[config.mk]
export PLATFORM = ihp-sg13g2
export DESIGN_NAME = hamming_dec_arbiter
export DESIGN_NICKNAME = d
export VERILOG_FILES = /design/src/rtl/hamming_dec_arbiter.sv
export SDC_FILE = /design/constraint.sdc
export NUM_CORES = 1
export LEC_CHECK = 0
export BUFFER_PORTS_ARGS = -buffer_cell sg13g2_buf_1
export CAP_MARGIN = 10
export CELL_PAD_IN_SITES_DETAIL_PLACEMENT = 1
export CELL_PAD_IN_SITES_GLOBAL_PLACEMENT = 1
export CORE_MARGIN = 25
export CORE_UTILIZATION = 43
export CTS_BUF_LIST = sg13g2_buf_16
export CTS_CLUSTER_DIAMETER = 150
export CTS_CLUSTER_SIZE = 4
export DETAILED_ROUTE_END_ITERATION = 8
export GPL_TIMING_DRIVEN = 0
export PLACE_DENSITY_LB_ADDON = 0.2
export SYNTH_ARGS = -nofsm -noshare
export SYNTH_HDL_FRONTEND = slang
export SYNTH_SLANG_ARGS = --single-unit
export TNS_END_PERCENT = 50
[constraint.sdc]
create_clock -name clk -period 3.1 [get_ports clk]
set_input_delay 0.62 -clock clk [delete_from_list [all_inputs] [get_ports clk]]
set_output_delay 0.62 -clock clk [all_outputs]
set_load 0.005 [all_outputs]
[src/rtl/hamming_dec_arbiter.sv]
// Round-robin sequencer that shares one external Hamming [7,4] decoder among NUM_REQ requesters.
// One transaction is in flight at a time: accept, wait out the decoder latency, capture, hold until taken.
module hamming_dec_arbiter #(
    parameter int NUM_REQ     = 4,
    parameter int DEC_LATENCY = 1,
    parameter int CNT_W       = 16
) (
    input  logic                       clk,
    input  logic                       rst_n,
    input  logic [NUM_REQ-1:0]         req_valid,
    input  logic [7*NUM_REQ-1:0]       req_codeword,
    output logic [NUM_REQ-1:0]         req_ready,
    output logic [6:0]                 dec_codeword,
    input  logic [3:0]                 dec_data,
    input  logic [2:0]                 dec_syndrome,
    output logic                       rsp_valid,
    output logic [$clog2(NUM_REQ)-1:0] rsp_id,
    output logic [3:0]                 rsp_data,
    output logic                       rsp_corrected,
    input  logic                       rsp_ready,
    input  logic                       clr_count,
    output logic [CNT_W-1:0]           corr_count,
    output logic                       busy
);
    localparam int ID_W   = $clog2(NUM_REQ);
    localparam int WAIT_W = $clog2(DEC_LATENCY + 1);

    typedef enum logic [1:0] {
        ST_IDLE = 2'd0,
        ST_WAIT = 2'd1,
        ST_RESP = 2'd2
    } state_t;

    state_t            state_r;
    logic [ID_W-1:0]   rr_r;
    logic [ID_W-1:0]   id_r;
    logic [WAIT_W-1:0] wait_cnt_r;

    logic              hi_found_s;
    logic              lo_found_s;
    logic [ID_W-1:0]   hi_idx_s;
    logic [ID_W-1:0]   lo_idx_s;
    logic              grant_found_s;
    logic [ID_W-1:0]   grant_idx_s;
    logic [ID_W-1:0]   rr_next_s;
    logic [6:0]        grant_cw_s;
    logic              accept_ok_s;
    logic              capture_s;
    logic              capture_corr_s;

    function automatic logic syndrome_flag(input logic [2:0] syn);
        return (syn != 3'd0);
    endfunction

    // Round-robin pick: lowest requester at or above rr_r, otherwise wrap to the lowest overall.
    always_comb begin
        hi_found_s = 1'b0;
        hi_idx_s   = '0;
        lo_found_s = 1'b0;
        lo_idx_s   = '0;
        for (int i = NUM_REQ - 1; i >= 0; i--) begin
            lo_found_s = lo_found_s | req_valid[i];
            lo_idx_s   = req_valid[i] ? ID_W'(i) : lo_idx_s;
            hi_found_s = hi_found_s | (req_valid[i] && (ID_W'(i) >= rr_r));
            hi_idx_s   = (req_valid[i] && (ID_W'(i) >= rr_r)) ? ID_W'(i) : hi_idx_s;
        end
        grant_found_s = lo_found_s;
        grant_idx_s   = hi_found_s ? hi_idx_s : lo_idx_s;
        rr_next_s     = (grant_idx_s == ID_W'(NUM_REQ - 1)) ? '0 : grant_idx_s + ID_W'(1);
    end

    // Accept strobe and the selected codeword; strobes stay low in reset and outside IDLE.
    always_comb begin
        accept_ok_s = rst_n && (state_r == ST_IDLE) && grant_found_s;
        req_ready   = '0;
        grant_cw_s  = 7'd0;
        for (int i = 0; i < NUM_REQ; i++) begin
            req_ready[i] = accept_ok_s && (grant_idx_s == ID_W'(i));
            grant_cw_s   = (grant_idx_s == ID_W'(i)) ? req_codeword[7*i +: 7] : grant_cw_s;
        end
        capture_s      = (state_r == ST_WAIT) && (wait_cnt_r == WAIT_W'(DEC_LATENCY));
        capture_corr_s = capture_s && syndrome_flag(dec_syndrome);
    end

    assign busy = (state_r != ST_IDLE);

    // Transaction sequencer: accept, count decoder latency, then hold the response until taken.
    always_ff @(posedge clk or negedge rst_n) begin
        if (!rst_n) begin
            state_r       <= ST_IDLE;
            rr_r          <= '0;
            id_r          <= '0;
            wait_cnt_r    <= '0;
            dec_codeword  <= 7'd0;
            rsp_valid     <= 1'b0;
            rsp_id        <= '0;
            rsp_data      <= 4'd0;
            rsp_corrected <= 1'b0;
        end else begin
            case (state_r)
                ST_IDLE: begin
                    if (grant_found_s) begin
                        dec_codeword <= grant_cw_s;
                        id_r         <= grant_idx_s;
                        rr_r         <= rr_next_s;
                        wait_cnt_r   <= '0;
                        state_r      <= ST_WAIT;
                    end
                end
                ST_WAIT: begin
                    if (capture_s) begin
                        rsp_valid     <= 1'b1;
                        rsp_id        <= id_r;
                        rsp_data      <= dec_data;
                        rsp_corrected <= syndrome_flag(dec_syndrome);
                        state_r       <= ST_RESP;
                    end else begin
                        wait_cnt_r <= wait_cnt_r + WAIT_W'(1);
                    end
                end
                ST_RESP: begin
                    if (rsp_ready) begin
                        rsp_valid <= 1'b0;
                        state_r   <= ST_IDLE;
                    end
                end
                default: begin
                    state_r   <= ST_IDLE;
                    rsp_valid <= 1'b0;
                end
            endcase
        end
    end

    // Saturating corrected-word counter; a clear on a corrected capture leaves exactly one.
    always_ff @(posedge clk or negedge rst_n) begin
        if (!rst_n) begin
            corr_count <= '0;
        end else if (clr_count) begin
            corr_count <= capture_corr_s ? CNT_W'(1) : '0;
        end else if (capture_corr_s && (corr_count != {CNT_W{1'b1}})) begin
            corr_count <= corr_count + CNT_W'(1);
        end else begin
            corr_count <= corr_count;
        end
    end

endmodule

[ihp-sg13g2_excerpts/config.mk]
# From ihp-sg13g2/config.mk (excerpt)
# A value set with ?= is a default, which the design's own settings replace.
export DONT_USE_CELLS += \
sg13g2_lgcp_1 \
sg13g2_sighold \
sg13g2_slgcp_1 \
sg13g2_dfrbp_2
export IO_PLACER_V ?= Metal2
export IO_PLACER_H ?= Metal3
export MIN_ROUTING_LAYER    ?= Metal2
export MAX_ROUTING_LAYER    ?= Metal5
[ihp-sg13g2_excerpts/tech.lef]
# From ihp-sg13g2/lef/sg13g2_tech.lef (excerpt)
LAYER Metal2
  TYPE ROUTING ;
  DIRECTION VERTICAL ;
  PITCH 0.48 ;
  WIDTH 0.20 ;
END Metal2
LAYER Metal3
  TYPE ROUTING ;
  DIRECTION HORIZONTAL ;
  PITCH 0.42 ;
  WIDTH 0.20 ;
END Metal3
LAYER Metal4
  TYPE ROUTING ;
  DIRECTION VERTICAL ;
  PITCH 0.48 ;
  WIDTH 0.20 ;
END Metal4
LAYER Metal5
  TYPE ROUTING ;
  DIRECTION HORIZONTAL ;
  PITCH 0.42 ;
  WIDTH 0.20 ;
END Metal5
# From ihp-sg13g2/lef/sg13g2_stdcell.lef (excerpt)
SITE CoreSite
  CLASS CORE ;
  SIZE 0.48 BY 3.78 ;
END CoreSite
[ihp-sg13g2_excerpts/setRC.tcl]
# From ihp-sg13g2/setRC.tcl (excerpt)
# kohm/um and pF/um, for estimates until the routed wires are extracted.
set_layer_rc -layer Metal2 -resistance 2.53519E-03 -capacitance 1.69121E-04
set_layer_rc -layer Metal3 -resistance 1.54329E-03 -capacitance 1.82832E-04
set_layer_rc -layer Metal4 -resistance 6.31424E-04 -capacitance 1.66454E-04
set_layer_rc -layer Metal5 -resistance 6.84051E-04 -capacitance 8.57431E-05
set_wire_rc -signal -resistance 2.07259E-03 -capacitance 1.73072E-04
set_wire_rc -clock -resistance 2.48603E-03 -capacitance 1.44812E-04
[ihp-sg13g2_excerpts/cells.lib]
/* An excerpt, not the whole library; the values are those that the flow read. It holds, for a
   selection of cell families, the type with the most instances after synthesis (run 1). It also
   covers part of the worst setup path after layout (run 1). Some of that path's arcs have their
   delay table, in full. Of an arc's conditions, only those that set its delay on the path are kept.
   The other tables are samples, cut to their first index points. Everything else is left out. */
/* ihp-sg13g2/lib/sg13g2_stdcell_typ_1p20V_25C.lib */
library (sg13g2_stdcell_typ_1p20V_25C) {
  delay_model : table_lookup;
  capacitive_load_unit (1,pf);
  leakage_power_unit : "1pW";
  time_unit : "1ns";
  voltage_unit : "1V";
  nom_temperature : 25;
  nom_voltage : 1.2;
  operating_conditions (sg13g2_stdcell_typ_1p20V_25C) {
    process : 1;
    temperature : 25;
    voltage : 1.2;
  }
  lu_table_template (TIMING_DELAY_7x7ds1) {
    variable_1 : input_net_transition;
    variable_2 : total_output_net_capacitance;
  }
  power_lut_template (passive_POWER_7x1ds1) {
    variable_1 : input_transition_time;
  }
  cell (sg13g2_a221oi_1) {
    area : 14.5152;
    pin (Y) {
      direction : "output";
      function : "!((A1*A2)+(B1*B2)+C1)";
      timing () {
        related_pin : "B1";
        timing_sense : negative_unate;
        timing_type : combinational;
        when : "(A1 * !A2 * B2 * !C1)";
        cell_rise (TIMING_DELAY_7x7ds1) {
          index_1 ("0.0186, 0.0966, 0.174, 0.3294, 0.6408, 1.263, 2.5074");
          index_2 ("0.001, 0.0234, 0.039, 0.0648, 0.108, 0.18, 0.3");
          values ( \
            "0.0954356, 0.296232, 0.433787, 0.660945, 1.04095, 1.67418, 2.72955", \
            "0.122105, 0.32595, 0.464102, 0.691878, 1.0722, 1.70558, 2.76193", \
            "0.141586, 0.351917, 0.490416, 0.718543, 1.0994, 1.73289, 2.78956", \
            "0.169938, 0.40228, 0.54362, 0.772564, 1.15366, 1.78748, 2.84372", \
            "0.207464, 0.48954, 0.64349, 0.881386, 1.26593, 1.90095, 2.95675", \
            "0.254606, 0.618826, 0.801697, 1.06937, 1.4767, 2.12261, 3.17955", \
            "0.323366, 0.80188, 1.03714, 1.36095, 1.83484, 2.5348, 3.6255" \
          );
        }
      }
    }
    pin (A1) {
      direction : "input";
      capacitance : 0.00296655;
      rise_capacitance : 0.00294125;
      fall_capacitance : 0.00299185;
    }
    pin (A2) {
      direction : "input";
      capacitance : 0.00300247;
      rise_capacitance : 0.00305076;
      fall_capacitance : 0.00295419;
    }
    pin (B1) {
      direction : "input";
      capacitance : 0.00292453;
      rise_capacitance : 0.00291621;
      fall_capacitance : 0.00293285;
    }
    pin (B2) {
      direction : "input";
      capacitance : 0.00302059;
      rise_capacitance : 0.00308525;
      fall_capacitance : 0.00295594;
    }
    pin (C1) {
      direction : "input";
      capacitance : 0.0028559;
      rise_capacitance : 0.00293337;
      fall_capacitance : 0.00277843;
    }
  }
  cell (sg13g2_and4_1) {
    area : 14.5152;
    pin (X) {
      direction : "output";
      function : "(A*B*C*D)";
      timing () {
        related_pin : "B";
        timing_sense : positive_unate;
        timing_type : combinational;
        cell_rise (TIMING_DELAY_7x7ds1) {
          index_1 ("0.0186, 0.0966, 0.174, 0.3294, 0.6408, 1.263, 2.5074");
          index_2 ("0.001, 0.0234, 0.039, 0.0648, 0.108, 0.18, 0.3");
          values ( \
            "0.127583, 0.210797, 0.255763, 0.328406, 0.44857, 0.647727, 0.979931", \
            "0.157046, 0.240545, 0.285983, 0.35858, 0.478557, 0.678141, 1.0117", \
            "0.18056, 0.26552, 0.311143, 0.383898, 0.504006, 0.703886, 1.036", \
            "0.217087, 0.304998, 0.350972, 0.42413, 0.544678, 0.744496, 1.07682", \
            "0.270831, 0.3647, 0.411112, 0.48413, 0.604255, 0.804193, 1.13718", \
            "0.345623, 0.453648, 0.501508, 0.574126, 0.69408, 0.894551, 1.22651", \
            "0.453219, 0.583462, 0.636456, 0.712449, 0.833553, 1.03429, 1.36555" \
          );
        }
      }
    }
    pin (A) {
      direction : "input";
      capacitance : 0.00236977;
      rise_capacitance : 0.0023564;
      fall_capacitance : 0.00238314;
    }
    pin (B) {
      direction : "input";
      capacitance : 0.00249579;
      rise_capacitance : 0.00253026;
      fall_capacitance : 0.00246131;
    }
    pin (C) {
      direction : "input";
      capacitance : 0.00249119;
      rise_capacitance : 0.00253497;
      fall_capacitance : 0.00244741;
    }
    pin (D) {
      direction : "input";
      capacitance : 0.00249915;
      rise_capacitance : 0.00255237;
      fall_capacitance : 0.00244592;
    }
  }
  cell (sg13g2_dfrbpq_1) {
    area : 48.9888;
    cell_leakage_power : 510.516;
    pin (Q) {
      direction : "output";
      function : "IQ";
    }
    pin (CLK) {
      direction : "input";
      capacitance : 0.00276968;
      rise_capacitance : 0.00296935;
      fall_capacitance : 0.00253673;
      internal_power () {
        rise_power (passive_POWER_7x1ds1) {
          index_1 ("0.0186, 0.0966, 0.174");
          values ( \
            "0.0110468, 0.0106605, 0.0106869" \
          );
        }
      }
    }
    pin (D) {
      direction : "input";
      capacitance : 0.00141962;
      rise_capacitance : 0.00140953;
      fall_capacitance : 0.00142972;
    }
    pin (RESET_B) {
      direction : "input";
      capacitance : 0.00508666;
      rise_capacitance : 0.00509659;
      fall_capacitance : 0.00507838;
    }
    ff (IQ,IQN) {
      clear : "RESET_B'";
      clocked_on : "CLK";
      next_state : "D";
    }
  }
  cell (sg13g2_nand3b_1) {
    area : 12.7008;
    cell_leakage_power : 134.524;
    pin (Y) {
      direction : "output";
      function : "!(!A_N*B*C)";
    }
    pin (A_N) {
      direction : "input";
      capacitance : 0.00222256;
      rise_capacitance : 0.00225252;
      fall_capacitance : 0.00219259;
    }
    pin (B) {
      direction : "input";
      capacitance : 0.00297309;
      rise_capacitance : 0.00307879;
      fall_capacitance : 0.00286738;
    }
    pin (C) {
      direction : "input";
      capacitance : 0.00298984;
      rise_capacitance : 0.00311115;
      fall_capacitance : 0.00286853;
    }
  }
  cell (sg13g2_nor2_1) {
    area : 7.2576;
    cell_leakage_power : 82.9235;
    pin (Y) {
      direction : "output";
      function : "!(A+B)";
    }
    pin (A) {
      direction : "input";
      capacitance : 0.00304068;
      rise_capacitance : 0.00301218;
      fall_capacitance : 0.00306918;
    }
    pin (B) {
      direction : "input";
      capacitance : 0.00291906;
      rise_capacitance : 0.00299277;
      fall_capacitance : 0.00284534;
    }
  }
  cell (sg13g2_o21ai_1) {
    area : 9.072;
    cell_leakage_power : 126.64;
    pin (Y) {
      direction : "output";
      function : "!((A1+A2)*B1)";
    }
    pin (A1) {
      direction : "input";
      capacitance : 0.00337155;
      rise_capacitance : 0.00346418;
      fall_capacitance : 0.00327892;
    }
    pin (A2) {
      direction : "input";
      capacitance : 0.0033406;
      rise_capacitance : 0.00352754;
      fall_capacitance : 0.00315366;
    }
    pin (B1) {
      direction : "input";
      capacitance : 0.00320963;
      rise_capacitance : 0.00329962;
      fall_capacitance : 0.00311964;
    }
  }
  cell (sg13g2_or2_1) {
    area : 9.072;
    pin (X) {
      direction : "output";
      function : "(A+B)";
      timing () {
        related_pin : "B";
        timing_sense : positive_unate;
        timing_type : combinational;
        cell_rise (TIMING_DELAY_7x7ds1) {
          index_1 ("0.0186, 0.0966, 0.174, 0.3294, 0.6408, 1.263, 2.5074");
          index_2 ("0.001, 0.0234, 0.039, 0.0648, 0.108, 0.18, 0.3");
          values ( \
            "0.0521907, 0.117816, 0.161141, 0.232647, 0.352077, 0.551049, 0.882594", \
            "0.0863646, 0.152687, 0.196159, 0.267878, 0.387377, 0.586647, 0.917926", \
            "0.107793, 0.174958, 0.218268, 0.289655, 0.40913, 0.608383, 0.940146", \
            "0.137422, 0.208057, 0.251153, 0.322367, 0.44155, 0.640166, 0.97187", \
            "0.17784, 0.256269, 0.299015, 0.369789, 0.488455, 0.687615, 1.01918", \
            "0.228646, 0.320902, 0.363674, 0.434384, 0.553135, 0.751489, 1.08225", \
            "0.29044, 0.405485, 0.452266, 0.524548, 0.644337, 0.84397, 1.17449" \
          );
        }
      }
    }
    pin (A) {
      direction : "input";
      capacitance : 0.00246875;
      rise_capacitance : 0.0024593;
      fall_capacitance : 0.00247819;
    }
    pin (B) {
      direction : "input";
      capacitance : 0.00229712;
      rise_capacitance : 0.00234896;
      fall_capacitance : 0.00224527;
    }
  }
}
; After elaboration in Yosys (flattened, before gate mapping)
; Cells that the tools add are included.
[totals]
reg_bits = 38
wordCells = 82
[classes]
add_sub_neg = 3
order_cmp = 3
eq_ne = 10
mux = 26
bitwise_logic = 7
reduce_logical = 23
[ops]
columns = operator, count
row1 = $mux W16, 2
row2 = $mux W7, 4
row3 = $mux W2, 12
row4 = $add A16 B1 Y16 const B, 1
row5 = $ne A16 B16 Y1 const B, 1
row6 = $logic_and A1 B1 Y1, 12
row7 = $reduce_and A3 Y1, 3
row8 = $ne A2 B2 Y1 const B, 4
row9 = $eq A2 B2 Y1 const B, 3
row10 = $or A1 B1 Y1, 6
row11 = $pmux W2 S3, 1
row12 = $reduce_bool A2 Y1, 3
row13 = $mux W1, 5
row14 = $eq A2 B1 Y1 const B, 2
row15 = $ge A1 B2 Y1 const A, 2
row16 = $logic_not A2 Y1, 2
row17 = $reduce_and A2 Y1, 2
row18 = $pmux W1 S3, 1
row19 = $reduce_bool A3 Y1, 1
row20 = $add A2 B1 Y2 const B, 1
row21 = $ge A2 B2 Y1 const A, 1
row22 = $pmux W1 S2, 1
row23 = $add A1 B1 Y1 const B, 1
row24 = $not A1 Y1, 1

; Longest topological paths before layout
; Gate-level depths: netlist (run 1).
[depth]
word_depth = 11
mapped_depth = 7
depth_no_buf = 5

; Least setup slack after synthesis (run 1)
; No wires, ideal clock.
[synth_timing]
path_type = input to output
start = input req_valid[2]
end = output req_ready[0]
arrival_time_ns = 1.331
setup_slack_ns = 1.149
cell_stages = 6
path_buffers = 2
cell_sequence = nor2b_1 > a221oi_1 > buf_1 > buf_1 > or2_1 > and4_1
[synth_via]
elab_chain_len = 7
elab_cells_between_ends = 17
cone_classes = 7 x mux / 6 x bitwise / 4 x reduce/logical
[synth_lines]
columns = element, line_no
row1 = "start, declared", 10  ; input logic [NUM_REQ-1:0] req_valid,
row2 = $logic_and A1 B1 Y1, "64, 65"
row3 = $mux W2 or $or A1 B1 Y1 (tied branches) (3 in a row), "65, 64"
row4 = $mux W2, 68  ; grant_idx_s = hi_found_s ? hi_idx_s : lo_idx_s;
row5 = $logic_not A2 Y1, 78  ; req_ready[i] = accept_ok_s && (grant_idx_s == ID_W'(i));
row6 = $logic_and A1 B1 Y1 (*), 78
row7 = "end, declared", 12  ; output logic [NUM_REQ-1:0] req_ready,
; Every way passes the cells marked *; elsewhere a longest branch is shown, timed or not.

; Final worst setup path (run 1)
[layout_timing]
start = input req_valid[0]
end = output req_ready[0]
[layout_via]
elab_chain_len = 5
elab_cells_between_ends = 9
cone_classes = 3 x mux / 2 x bitwise / 4 x reduce/logical
[layout_lines]
columns = element, line_no
row1 = $logic_and A1 B1 Y1, "64, 65"
row2 = $mux W2 or $or A1 B1 Y1 (tied branches), "65, 64"
row3 = $mux W2, 68
row4 = $logic_not A2 Y1, 78
row5 = $logic_and A1 B1 Y1 (*), 78
; Marked as above.

; Use of the excerpt's cells after synthesis (run 1)
[synth_cell_usage]
columns = lib_cell, count, total_area_um2
row1 = dfrbpq_1, 38, 1861.6
row2 = o21ai_1, 28, 254.0
row3 = nor2_1, 22, 159.7
row4 = nand3b_1, 15, 190.5
row5 = a221oi_1, 8, 116.1
row6 = or2_1, 5, 45.4
row7 = and4_1, 2, 29.0
row8 = other types (22), 118, 1184.8
row9 = all cells, 236, 3841.0

; Worst setup path after layout (run 1), arc by arc
; Loads are pin plus wire capacitance. Wire resistance can move a delay away from a plain table lookup.
[layout_path_start]
path_type = input to output
input_arrival_ns = 0.6200
[layout_arcs]
columns = lib_cell, pins, edges, wire_delay_in_ns, input_slew_ns, fanout, load_cap_pF, arc_delay_ns, out_arrival_ns
row1 = buf_1, A -> X, rise -> rise, 0.0001, 0.0001, 4, 0.0204, 0.0984, 0.7184
row2 = nand2_1, B -> Y, rise -> fall, 0.0002, 0.0902, 2, 0.0087, 0.0935, 0.8121
row3 = a221oi_1, B1 -> Y, fall -> rise, 0.0001, 0.0740, 1, 0.0044, 0.1451, 0.9573
row4 = buf_1, A -> X, rise -> rise, 0.0000, 0.1233, 3, 0.0100, 0.1170, 1.0743
row5 = buf_1, A -> X, rise -> rise, 0.0001, 0.0519, 3, 0.0140, 0.1020, 1.1764
row6 = buf_1, A -> X, rise -> rise, 0.0001, 0.0654, 8, 0.0328, 0.1619, 1.3384
row7 = or2_1, B -> X, rise -> rise, 0.0000, 0.1393, 4, 0.0247, 0.1684, 1.5068
row8 = and4_1, B -> X, rise -> rise, 0.0004, 0.1070, 1, 0.0042, 0.1722, 1.6794
row9 = buf_1, A -> X, rise -> rise, 0.0000, 0.0478, 1, 0.0076, 0.0815, 1.7610
[layout_path_end]
arrival_time_ns = 1.7611
t_required_ns = 2.4800
setup_slack_ns = 0.7189

==> impl_results.md, run 1 <==
- Final Skew: 4.36 ps
- Post-CTS Setup Inserts: 0
- Buf/Inv on CP: 5
- Fmax: between 400 and 500 MHz
- Largest net degree at the start of global routing: 9
- Total of max-cap violations: 0
- Avg Cell Area, Syn: 16.3 µm²
- CTS tree: built
- XOR/XNOR Fraction of Synth Area: 3.78%
- 1st-pass router iterations: 4
- TritonCTS Buffers: 9
- # DRC: 0
- Fin nets: 387
- Crit path depth: 9
- Initial antenna violation count: 0
- Row count: 24
- Top post-synthesis cells by area: dfrbpq_1 (48%), o21ai_1 (6.6%), nand3b_1 (5.0%)
- DR vias/cell: 5.99
- Initial DRC count: 176
- Tot GR Track Use: under 10%
- Max-slew violation count: 0
- CP max stage cell: or2_1
- Final setup viols: 0
- Most frequent cells in the layout: buf_1 (110), dfrbpq_1 (38), o21ai_1 (28), nor2_1 (22)
- Setup_tns: 0 ps
- Critical R2R Launch: rr_r[1]
- Share of the synthesized area in the top cell type: 48.5%
- Layout cell share with drive strength beyond 1: 4.07%
- Data arrival, critical path: about 1800 ps
- RSZ-0062 raised after global routing: false
- Clock share of power: 29.4%
- Reg-to-reg slack, setup: 1680 ps
- P_leak: 211 nW
- Post-synthesis instance area: 3840 µm²
- Main combinational cell family by area after synthesis: simple AND/OR/NAND/NOR gates
- N_diodes: 0
- Crit path capture: req_ready[0]
- Root buffer cell: buf_16
- Power density over cell area: 404 nW/µm²
- Complex-gate fraction of the synthesized area: around 13%
- Post-synthesis mux area share: 2.83%
- Well tap count: 0
- Crit path launch type: primary input
- Distinct cells, synth: 29
- Clock Pin Slew Worst Setup and Hold Paths: 20 ps
- Post-Synthesis Cells: ~240
- Commonest non-fill, non-tap cell in the layout: buf_1
- Clock buffer depth: 2
- R2R cell count: 8
- Outcome: complete, no violations
- Clk sinks: 38
- Filler cells: 600
- CP delay by family, top: buffers and inverters
- Worst-path maximum fanout: 8
- Global-route wire length before repair: ~16 mm
- CP Cell Sequence: buf_1, nand2_1, a221oi_1, buf_1, buf_1, buf_1, or2_1, and4_1, buf_1
- GP Congestion: ~0.53
- Area Growth Syn to Fin: 29.2%
- Total gr overflow: 0
- Critical Path RT: about 2500 ps
- DP Wirelength: slightly above 8 mm
- CP dominant cell by count: buf_1
- CTS resizes: 0
- Hold bufs inserted after CTS: 0
- PnR Total Power: 2.01 mW
- IO Count: 79
- Critical path capture point type: output port
- #FFs+latches synth: 38
- Die area: 20900 µm²
- Worst skew pair latency: ~160 ps
- Post-synthesis simple-gate area fraction: 27.1%
- Int Power: 1.52 mW
- WL/cell: 29.7 µm
- Sw power: 0.489 mW
- Slowest stage delay, CP: 170 ps
- Fin crit share: 76.8%
- Crit path kind: in -> out
- Hold Vio Cnt, Final: 0
- Max IR drop VDD: 3000 µV
- Port-buffer cells: 78
- Chip height: between 100 and 150 µm
- Hold/Removal Path Class: reg -> reg
- Worst r2r dst: dec_codeword[5]
- Yosys warns: 1
- Sw Share: 24.4%
- Largest area contributor in the netlist: dfrbpq_1
- Core area: 8490 µm²
- ANT nets after route: 0
- Via count: around 2k
- Initial Util: between 40% and 50%
- Worst Max-Slew Pin Slew: 279 ps
- Vias in the first global route: 2215
- Worst rel slew slack: between 80% and 90%
- Htree depth: 3
- Sequential power share: between 40% and 50%
- Die Wd: 145 µm
- Min Tclk post-route: 2380 ps
- Net Count, Synth: 279
- DRT Wirelength: 10.2 mm
- Sequential share of the synthesized area: 48.5%
- Max-fanout violation count: 0
- Combinational share of power: 24.5%
- Crit path from: req_valid[0]
[final cells by class]
cell class | instances | area, µm² | share of cell area [%]
Buffer | 14 | 109 | 2.19
Clock buffer | 9 | 408 | 8.22
Clock inverter | 2 | 10.9 | 0.219
Inverter | 11 | 59.9 | 1.21
Multi-Input combinational cell | 173 | 1810 | 36.5
Sequential cell | 38 | 1860 | 37.5
Timing Repair Buffer | 97 | 704 | 14.2
[worst min path at each step]
stage,start,endpoint,slack (ps),cells after the start
finish,rsp_corrected,rsp_corrected,280,2
global placement,rsp_id[0],rsp_id[0],270,2
global route,rsp_id[0],rsp_id[0],310,2
CTS,rsp_corrected,rsp_corrected,290,2
detailed placement,rsp_corrected,rsp_corrected,280,2
floorplan,id_r[1],id_r[1],260,2
[sequential cells by signal (all words and copies together) (netlist names), 2 cells and up]
name,cells
corr_count,16
dec_codeword,7
rsp_data,4
id_r,2
rr_r,2
rsp_id,2
state_r,2
[per-stage QoR]
step	setup WS (ps)	util [%]	std cells	cell area [µm²]	hold WS (ps)
final	719	58.5	344	4960	284
after global routing	605	58.5	344	4960	314
after CTS	723	58.5	344	4960	286
after detailed placement	719	53.5	333	4550	280
after global placement	536	51.9	314	4410	274
after floorplan	1150	-	236	3840	262
[Yosys cell counts, drive strengths merged]
cell type / n
dfrbpq: 38
o21ai: 28
nor2: 22
nand2: 15
nand3b: 15
buf: 14
a21oi: 13
inv: 11
xnor2: 10
nor3: 9
a221oi: 8
and2: 8
or3: 8
mux2: 6
nor4: 6
nand3: 5
or2: 5
nand2b: 3
nand4: 3
nor2b: 3
and4: 2
a21o: 1
a22oi: 1
and3: 1
or4: 1
[cells by family (layout without fill, tap and decap cells)]
| kind of cell | Yosys count | in the layout |
|---|---|---|
| buf+inv | 25 | 133 |
| flops | 38 | 38 |
| xor+xnor | 10 | 10 |
| simple gates | 106 | 106 |
| mux | 6 | 6 |
| compound gates | 51 | 51 |
[power groups by stage]
stage,Sequential (mW),Clock (mW),Combinational [mW]
after CTS,0.928,0.597,0.500
after global routing,0.940,0.622,0.553
after floorplan,0.923,0,0.299
final,0.926,0.589,0.491
after detailed placement,0.931,0,0.497
after global placement,0.929,0,0.459
[worst reg2reg max path: cells and delay by family (launching register included)]
family / cells / stage delay, ps
compound gates: 3 / 450
buf+inv: 3 / 410
flops: 1 / 230
simple gates: 2 / 230
[layer usage]
| layer | vias to the layer above | global-route usage [%] | routed length [µm] |
|---|---|---|---|
| Metal3 | 32 | 10.3 | 4480 |
| Metal4 | 0 | 0 | 126 |
| Metal1 | 1082 | - | - |
| Metal2 | 945 | 17.3 | 5600 |
| Metal5 | - | 0 | 0 |
Power figures use the tool's default switching activity.
==> inputs of run 2 (changes only) <==
- ABC_AREA: unset -> 1
- CORE_UTILIZATION: 43 -> 38
- clock period: 3.1 -> 2.3 ns (I/O delays scaled with it)
==> impl_results.md, run 2 <==
- Worst setup slack after layout: 209 ps (-510 ps)
- Total gr overflow: 0 (unchanged)
- Final hold slack: 295 ps (+10.5 ps)
- Sequential share of the synthesized area: 50.4% (+2.0 points)
- CP dominant cell by count: inv_1
- R2R cell count: 15 (+7)
- Row count: 25 (+4.2%)
- # DRC: 0 (unchanged)
- Top cells by count, synth: inv_1 (39), nand2_1 (39), dfrbpq_1 (38)
- DR WL Metal4: 68 µm (-46%)
- Net Count, Synth: 294 (+5.4%)
- ANT nets after route: 0 (unchanged)
- Filler cells: 661 (+10%)
- Htree depth: 3 (unchanged)
- Critical R2R Launch: corr_count[0]
- DR vias/cell: 5.63 (-5.9%)
- Crit path kind: in -> out
- Max reg flops: 16 (unchanged)
- Critical Path RT: 1840 ps (-640 ps)
- Clock Pin Slew Worst Setup and Hold Paths: 20 ps (about the same)
- Outcome: complete, no violations
- Buf/Inv on CP: 6 (+1)
- PnR Total Power: 2.69 mW (+34%)
- Max-fanout violation count: 0 (unchanged)
- CP Cell Sequence: buf_1, inv_1, a21oi_1, nor2_1, inv_1, a21oi_1, nor3_1, inv_1, nor2_2, inv_1, nor3_1, buf_1
- Vias in the first global route: 2286 (+3.2%)
- Most frequent cells in the layout: buf_1 (97), inv_1 (41), nand2_1 (39), dfrbpq_1 (38), nor2_1 (28)
- Avg Cell Area, Syn: 14.7 µm² (-9.6%)
- Post-synthesis simple-gate area fraction: 29.2% (+2.1 points)
- Post-synthesis mux area share: 2.95% (+0.11 points)
- Area Growth Syn to Fin: 30.0%
- Total of max-cap violations: 0 (unchanged)
- Clock buffer depth: 2 (unchanged)
- TritonCTS Buffers: 9 (unchanged)
- Top post-synthesis cells by area: dfrbpq_1 (50%), nand2_1 (7.7%), inv_1 (5.7%)
- Metal2 WL: 4.69 mm (-16%)
- Worst-path maximum fanout: 5 (-3)
- Initial antenna violation count: 0 (unchanged)
- Final Skew: 2.11 ps (-2.25 ps)
- Tot GR Track Use: 6.23% (-0.48 points)
- Slowest stage delay, CP: 200 ps (+30 ps)
- Reg-to-reg slack, setup: 260 ps (-1420 ps)
- Core area: 9250 µm² (+9.0%)
- CP delay by family, top: buffers and inverters
- RSZ-0062 raised after global routing: false
- DRT Wirelength: 9.57 mm (-6.3%)
- Hold Crit Depth: 2 (unchanged)
- Commonest non-fill, non-tap cell in the layout: buf_1
- Hold bufs inserted after CTS: 0 (unchanged)
- Chip height: 149 µm (+2.8%)
- Max-slew violation count: 0 (unchanged)
- IO Count: 79 (unchanged)
- Largest area contributor in the netlist: dfrbpq_1
- Fmax: 478 MHz
- Fin nets: 399 (+3.1%)
- XOR/XNOR Fraction of Synth Area: 0% (-3.8 points)
- Hold Crit Endpoint: corr_count[15]
- Max IR drop VDD: 4840 µV (+62%)
- Layout cell share with drive strength beyond 1: 5.90% (+1.8 points)
- Setup_tns: 0 ps (unchanged)
- Post-synth top flop: dfrbpq_1
- Worst r2r dst: corr_count[11]
- Die area: 22100 µm² (+5.7%)
- Die Wd: 149 µm (+2.8%)
- Well tap count: 0 (unchanged)
- Largest net degree at the start of global routing: 9 (unchanged)
- Clk sinks: 38 (unchanged)
- Worst rel slew slack: 87.3% (-1.6 points)
- Critical path capture point type: output port
- Main combinational cell family by area after synthesis: simple AND/OR/NAND/NOR gates
- Worst skew pair latency: 160 ps (about the same)
- Initial DRC count: 121 (-31%)
- Via count: 2005 (-2.6%)
- Hold/Removal Path Class: reg -> reg
- Crit path depth: 12 (+3)
- N_diodes: 0 (unchanged)
- CP max stage cell: nor3_1
- Post-Synthesis Cells: 251 (+6.4%)
- CTS tree: built
- Top flop regs: corr_count: 16 flops, dec_codeword: 7 flops, rsp_data: 4 flops
- Post-synthesis instance area: 3690 µm² (-3.9%)
- Fin crit share: 90.9%
- Final setup viols: 0 (unchanged)
- Crit path launch type: primary input
- GP Congestion: 0.597 (+14%)
- DP Wirelength: 7.68 mm (-6.3%)
- P_leak: 270 nW (+28%)
- DR WL Metal3: 4.82 mm (+7.4%)
- Hold Vio Cnt, Final: 0 (unchanged)
- #FFs+latches synth: 38 (unchanged)
- 1st-pass router iterations: 4 (unchanged)
- Worst Max-Slew Pin Slew: 319 ps (+39.9 ps)
- Yosys warns: 1 (unchanged)
- Biggest register: corr_count
- Initial Util: 39.9% (-5.3 points)
- Complex-gate fraction of the synthesized area: 10.1% (-3.4 points)
- Power density over cell area: 560 nW/µm² (+39%)
- Global-route wire length before repair: 15.0 mm (-3.2%)
- Hold_sp: corr_count[15]
- Share of the synthesized area in the top cell type: 50.4% (+2.0 points)
- Min Tclk post-route: 2090 ps
- DP Worst Slack: 105 ps (-615 ps)
- Port-buffer cells: 77 (-1.3%)
- Root buffer cell: buf_16
- Data arrival, critical path: 1630 ps (-130 ps)
- Distinct cells, synth: 21 (-28%)
- WL/cell: 26.9 µm (-9.4%)
-- run 2: cell count changes after synthesis, sizes merged, moves of 4 or more --
cell and delta:
nor2b +4, buf -7, xnor2 -10, nand2 +27
and2 -8, or3 -8, inv +28, or2 -5
nor2 +7, nand3b -14, o21ai -25, a22oi +8
nor3 +15, nand3 +13
-- run 2: layout make-up --
class                           count  area, µm²  area share, %
Clock buffer                        9        408           8.50
Clock inverter                      2       10.9          0.227
Timing Repair Buffer               94        686           14.3
Sequential cell                    38       1860           38.8
Buffer                              7       59.9           1.25
Multi-Input combinational cell    167       1560           32.5
Inverter                           39        212           4.42
-- run 2: stage by stage --
step | instance area, µm² | util (%) | instances
final | 4800 | 51.9 | 356
after global routing | 4800 | 51.9 | 356
after CTS | 4760 | 51.5 | 352
after detailed placement | 4350 | 47.0 | 341
after global placement | 4250 | 45.9 | 328
after floorplan | 3690 | - | 251
-- run 2: where the power goes --
group / switching, mW / internal (mW)
Sequential: 0.0767 / 1.20
Clock: 0.224 / 0.570
Combinational: 0.367 / 0.256
Total: 0.667 / 2.02
-- run 2: what timing repair did --
action | in CTS | in global routing
setup endpoints to repair | 0 | 9
endpoints found under the hold margin | 0 | 0
setup buffers | 0 | 4
gates resized for setup | 0 | 1
-- run 2: worst register-to-register path: cells and delay by family (launching register included) --
kind	cells	stage delay, ps
and+or+nand+nor	11	1230
buffers and inverters	4	480
DFF	1	230
-- run 2: worst max path at each step --
stage	start	end	slack [ps]
floorplan	req_valid[2]	req_ready[3]	560
global placement	rst_n	req_ready[2]	-40
detailed placement	req_valid[2]	req_ready[3]	100
CTS	req_valid[2]	req_ready[3]	100
global route	corr_count[0]	corr_count[12]	20
finish	req_valid[2]	req_ready[3]	210
-- run 2: metal layers --
layer	track usage, %	part of all wire [%]	vias to the layer above
Metal1	-	-	1083
Metal2	14.0	49	909
Metal3	11.2	50	13
Metal4	0	0.71	0
Metal5	0	0	-
-- run 2: cells by family after synthesis --
| kind of cell | count (synthesis) |
|---|---|
| multiplexers | 6 |
| AO/OA/AOI/OAI | 34 |
| buffers and inverters | 46 |
| flip-flops | 38 |
| AND/OR/NAND/NOR | 127 |
==> inputs of run 3 (changes only) <==
- ABC_AREA: 1 -> unset
- CORE_UTILIZATION: 38 -> 40
==> impl_results.md, run 3 (synthesis results as in run 1) <==
- Outcome: complete, no violations
- 1st-pass router iterations: 4 (unchanged)
- Metal2 WL: 5.68 mm (+21%)
- Clock Pin Slew Worst Setup and Hold Paths: 20 ps (about the same)
- Commonest non-fill, non-tap cell in the layout: buf_1
- Worst rel slew slack: 88.9% (+1.6 points)
- Die Wd: 148 µm (-0.39%)
- Sequential cell area: 1860 µm² (unchanged)
- DR WL Metal4: 121 µm (+78%)
- Top flop regs: corr_count: 16 flops, dec_codeword: 7 flops, rsp_data: 4 flops
- Initial Util: 41.7% (+1.8 points)
- Initial antenna violation count: 0 (unchanged)
- Min Tclk post-route: 2120 ps (+27.9 ps)
- Max-slew violation count: 0 (unchanged)
- Hold bufs inserted after CTS: 0 (unchanged)
- Total of max-cap violations: 0 (unchanged)
- DP Worst Slack: 196 ps (+91.1 ps)
- Biggest register: corr_count
- Hold Crit Depth: 2 (unchanged)
- Well tap count: 0 (unchanged)
- Filler cells: 652 (-1.4%)
- Global-route wire length before repair: 16.2 mm (+8.2%)
- Max-fanout violation count: 0 (unchanged)
- CTS resizes: 0 (unchanged)
- Root buffer cell: buf_16
- Critical path capture point type: output port
- Fmax: 472 MHz (-1.3%)
- Setup_tns: 0 ps (unchanged)
- Critical Path RT: 1840 ps (about the same)
- DR vias/cell: 5.94 (+5.4%)
- CTS tree: built
- P_leak: 257 nW (-4.9%)
- Area Growth Syn to Fin: 29.1%
- R2R cell count: 7 (-8)
- IO Count: 79 (unchanged)
- Worst setup slack after layout: 181 ps (-27.9 ps)
- Initial DRC count: 136 (+12%)
- Hold/Removal Path Class: reg -> reg
- Core area: 9210 µm² (-0.49%)
- TritonCTS Buffers: 9 (unchanged)
- Max reg flops: 16 (unchanged)
- Worst Max-Slew Pin Slew: 279 ps (-40.1 ps)
- Vias in the first global route: 2245 (-1.8%)
- Chip height: 148 µm (-0.39%)
- Via count: 2037 (+1.6%)
- Worst-path maximum fanout: 8 (+3)
- Fin crit share: 92.1% (+1.2 points)
- Total gr overflow: 0 (unchanged)
- Fin nets: 386 (-3.3%)
- # DRC: 0 (unchanged)
- DR WL Metal3: 4.70 mm (-2.3%)
- N_diodes: 0 (unchanged)
- Max IR drop VDD: 4250 µV (-12%)
- GP Congestion: 0.516 (-14%)
- Crit path kind: in -> out
- Row count: 25 (unchanged)
- Post-CTS Setup Inserts: 0 (unchanged)
- Final setup viols: 0 (unchanged)
- WL/cell: 30.6 µm (+14%)
- Data arrival, critical path: 1660 ps (+30 ps)
- Die area: 21900 µm² (-0.77%)
- Most frequent cells in the layout: buf_1 (109), dfrbpq_1 (38), o21ai_1 (28), nor2_1 (22)
- ANT nets after route: 0 (unchanged)
- Largest net degree at the start of global routing: 9 (unchanged)
- RSZ-0062 raised after global routing: false
- Htree depth: 3 (unchanged)
- Hold Vio Cnt, Final: 0 (unchanged)
- Multi-input logic area: 1810 µm² (+16%)
- Clk sinks: 38 (unchanged)
- Port-buffer cells: 78 (+1.3%)
- DP Wirelength: 8.49 mm (+11%)
- Power density over cell area: 547 nW/µm² (-2.4%)
- Worst skew pair latency: 160 ps (about the same)
- Layout cell share with drive strength beyond 1: 4.08% (-1.8 points)
- DRT Wirelength: 10.5 mm (+9.8%)
- Clock buffer depth: 2 (unchanged)
- Crit path launch type: primary input
- Final Skew: 2.90 ps (+0.790 ps)
- Tot GR Track Use: 6.81% (+0.58 points)
## run 3: metal layers
| metal | up-vias | GRT usage, % | share of wire (%) |
|---|---|---|---|
| Metal1 | 1083 | - | - |
| Metal2 | 925 | 17.4 | 54 |
| Metal3 | 29 | 10.6 | 45 |
| Metal4 | 0 | 0 | 1.2 |
| Metal5 | - | 0 | 0 |
## run 3: final timing paths
path                       startpoint         endpoint  slack [ps]
max in group asynchronous       rst_n      rsp_data[3]        1010
hold reg to reg             rsp_id[0]        rsp_id[0]         280
setup / recovery                rst_n     req_ready[1]         180
hold / removal              rsp_id[0]        rsp_id[0]         280
min in group asynchronous       rst_n       state_r[1]         700
setup reg to reg              rr_r[0]  dec_codeword[1]         890
## run 3: final cells by class
cell class	count	area share, %
plain buffers	14	2.20
multi-input cells	173	36.5
clock inverters	2	0.220
clock buffers	9	8.24
inverters	11	1.21
repair buffers	96	14.1
flip-flops and latches	38	37.6
## run 3: stage by stage
step | total power [mW] | utilization (%) | instance area (µm²) | std cells | hold slack, ps
global placement | 1.87 | 47.9 | 4410 | 314 | 271
finish | 2.71 | 53.8 | 4960 | 343 | 284
detailed placement | 1.93 | 49.3 | 4540 | 332 | 277
floorplan | 1.65 | - | 3840 | 236 | 262
CTS | 2.75 | 53.8 | 4960 | 343 | 285
global route | 2.87 | 53.8 | 4960 | 343 | 295
## run 3: where the power goes
| group | total (mW) | internal (mW) | switching [mW] |
|---|---|---|---|
| clock network | 0.796 | 0.570 | 0.226 |
| registers | 1.25 | 1.17 | 0.0740 |
| logic | 0.668 | 0.302 | 0.366 |
| total | 2.71 | 2.04 | 0.666 |
## run 3: critical path: stages
cell	delay [ps]
buf_1	80
buf_1	230
buf_1	260
buf_1	250
nand4_1	180
nor2_1	100
buf_1	110
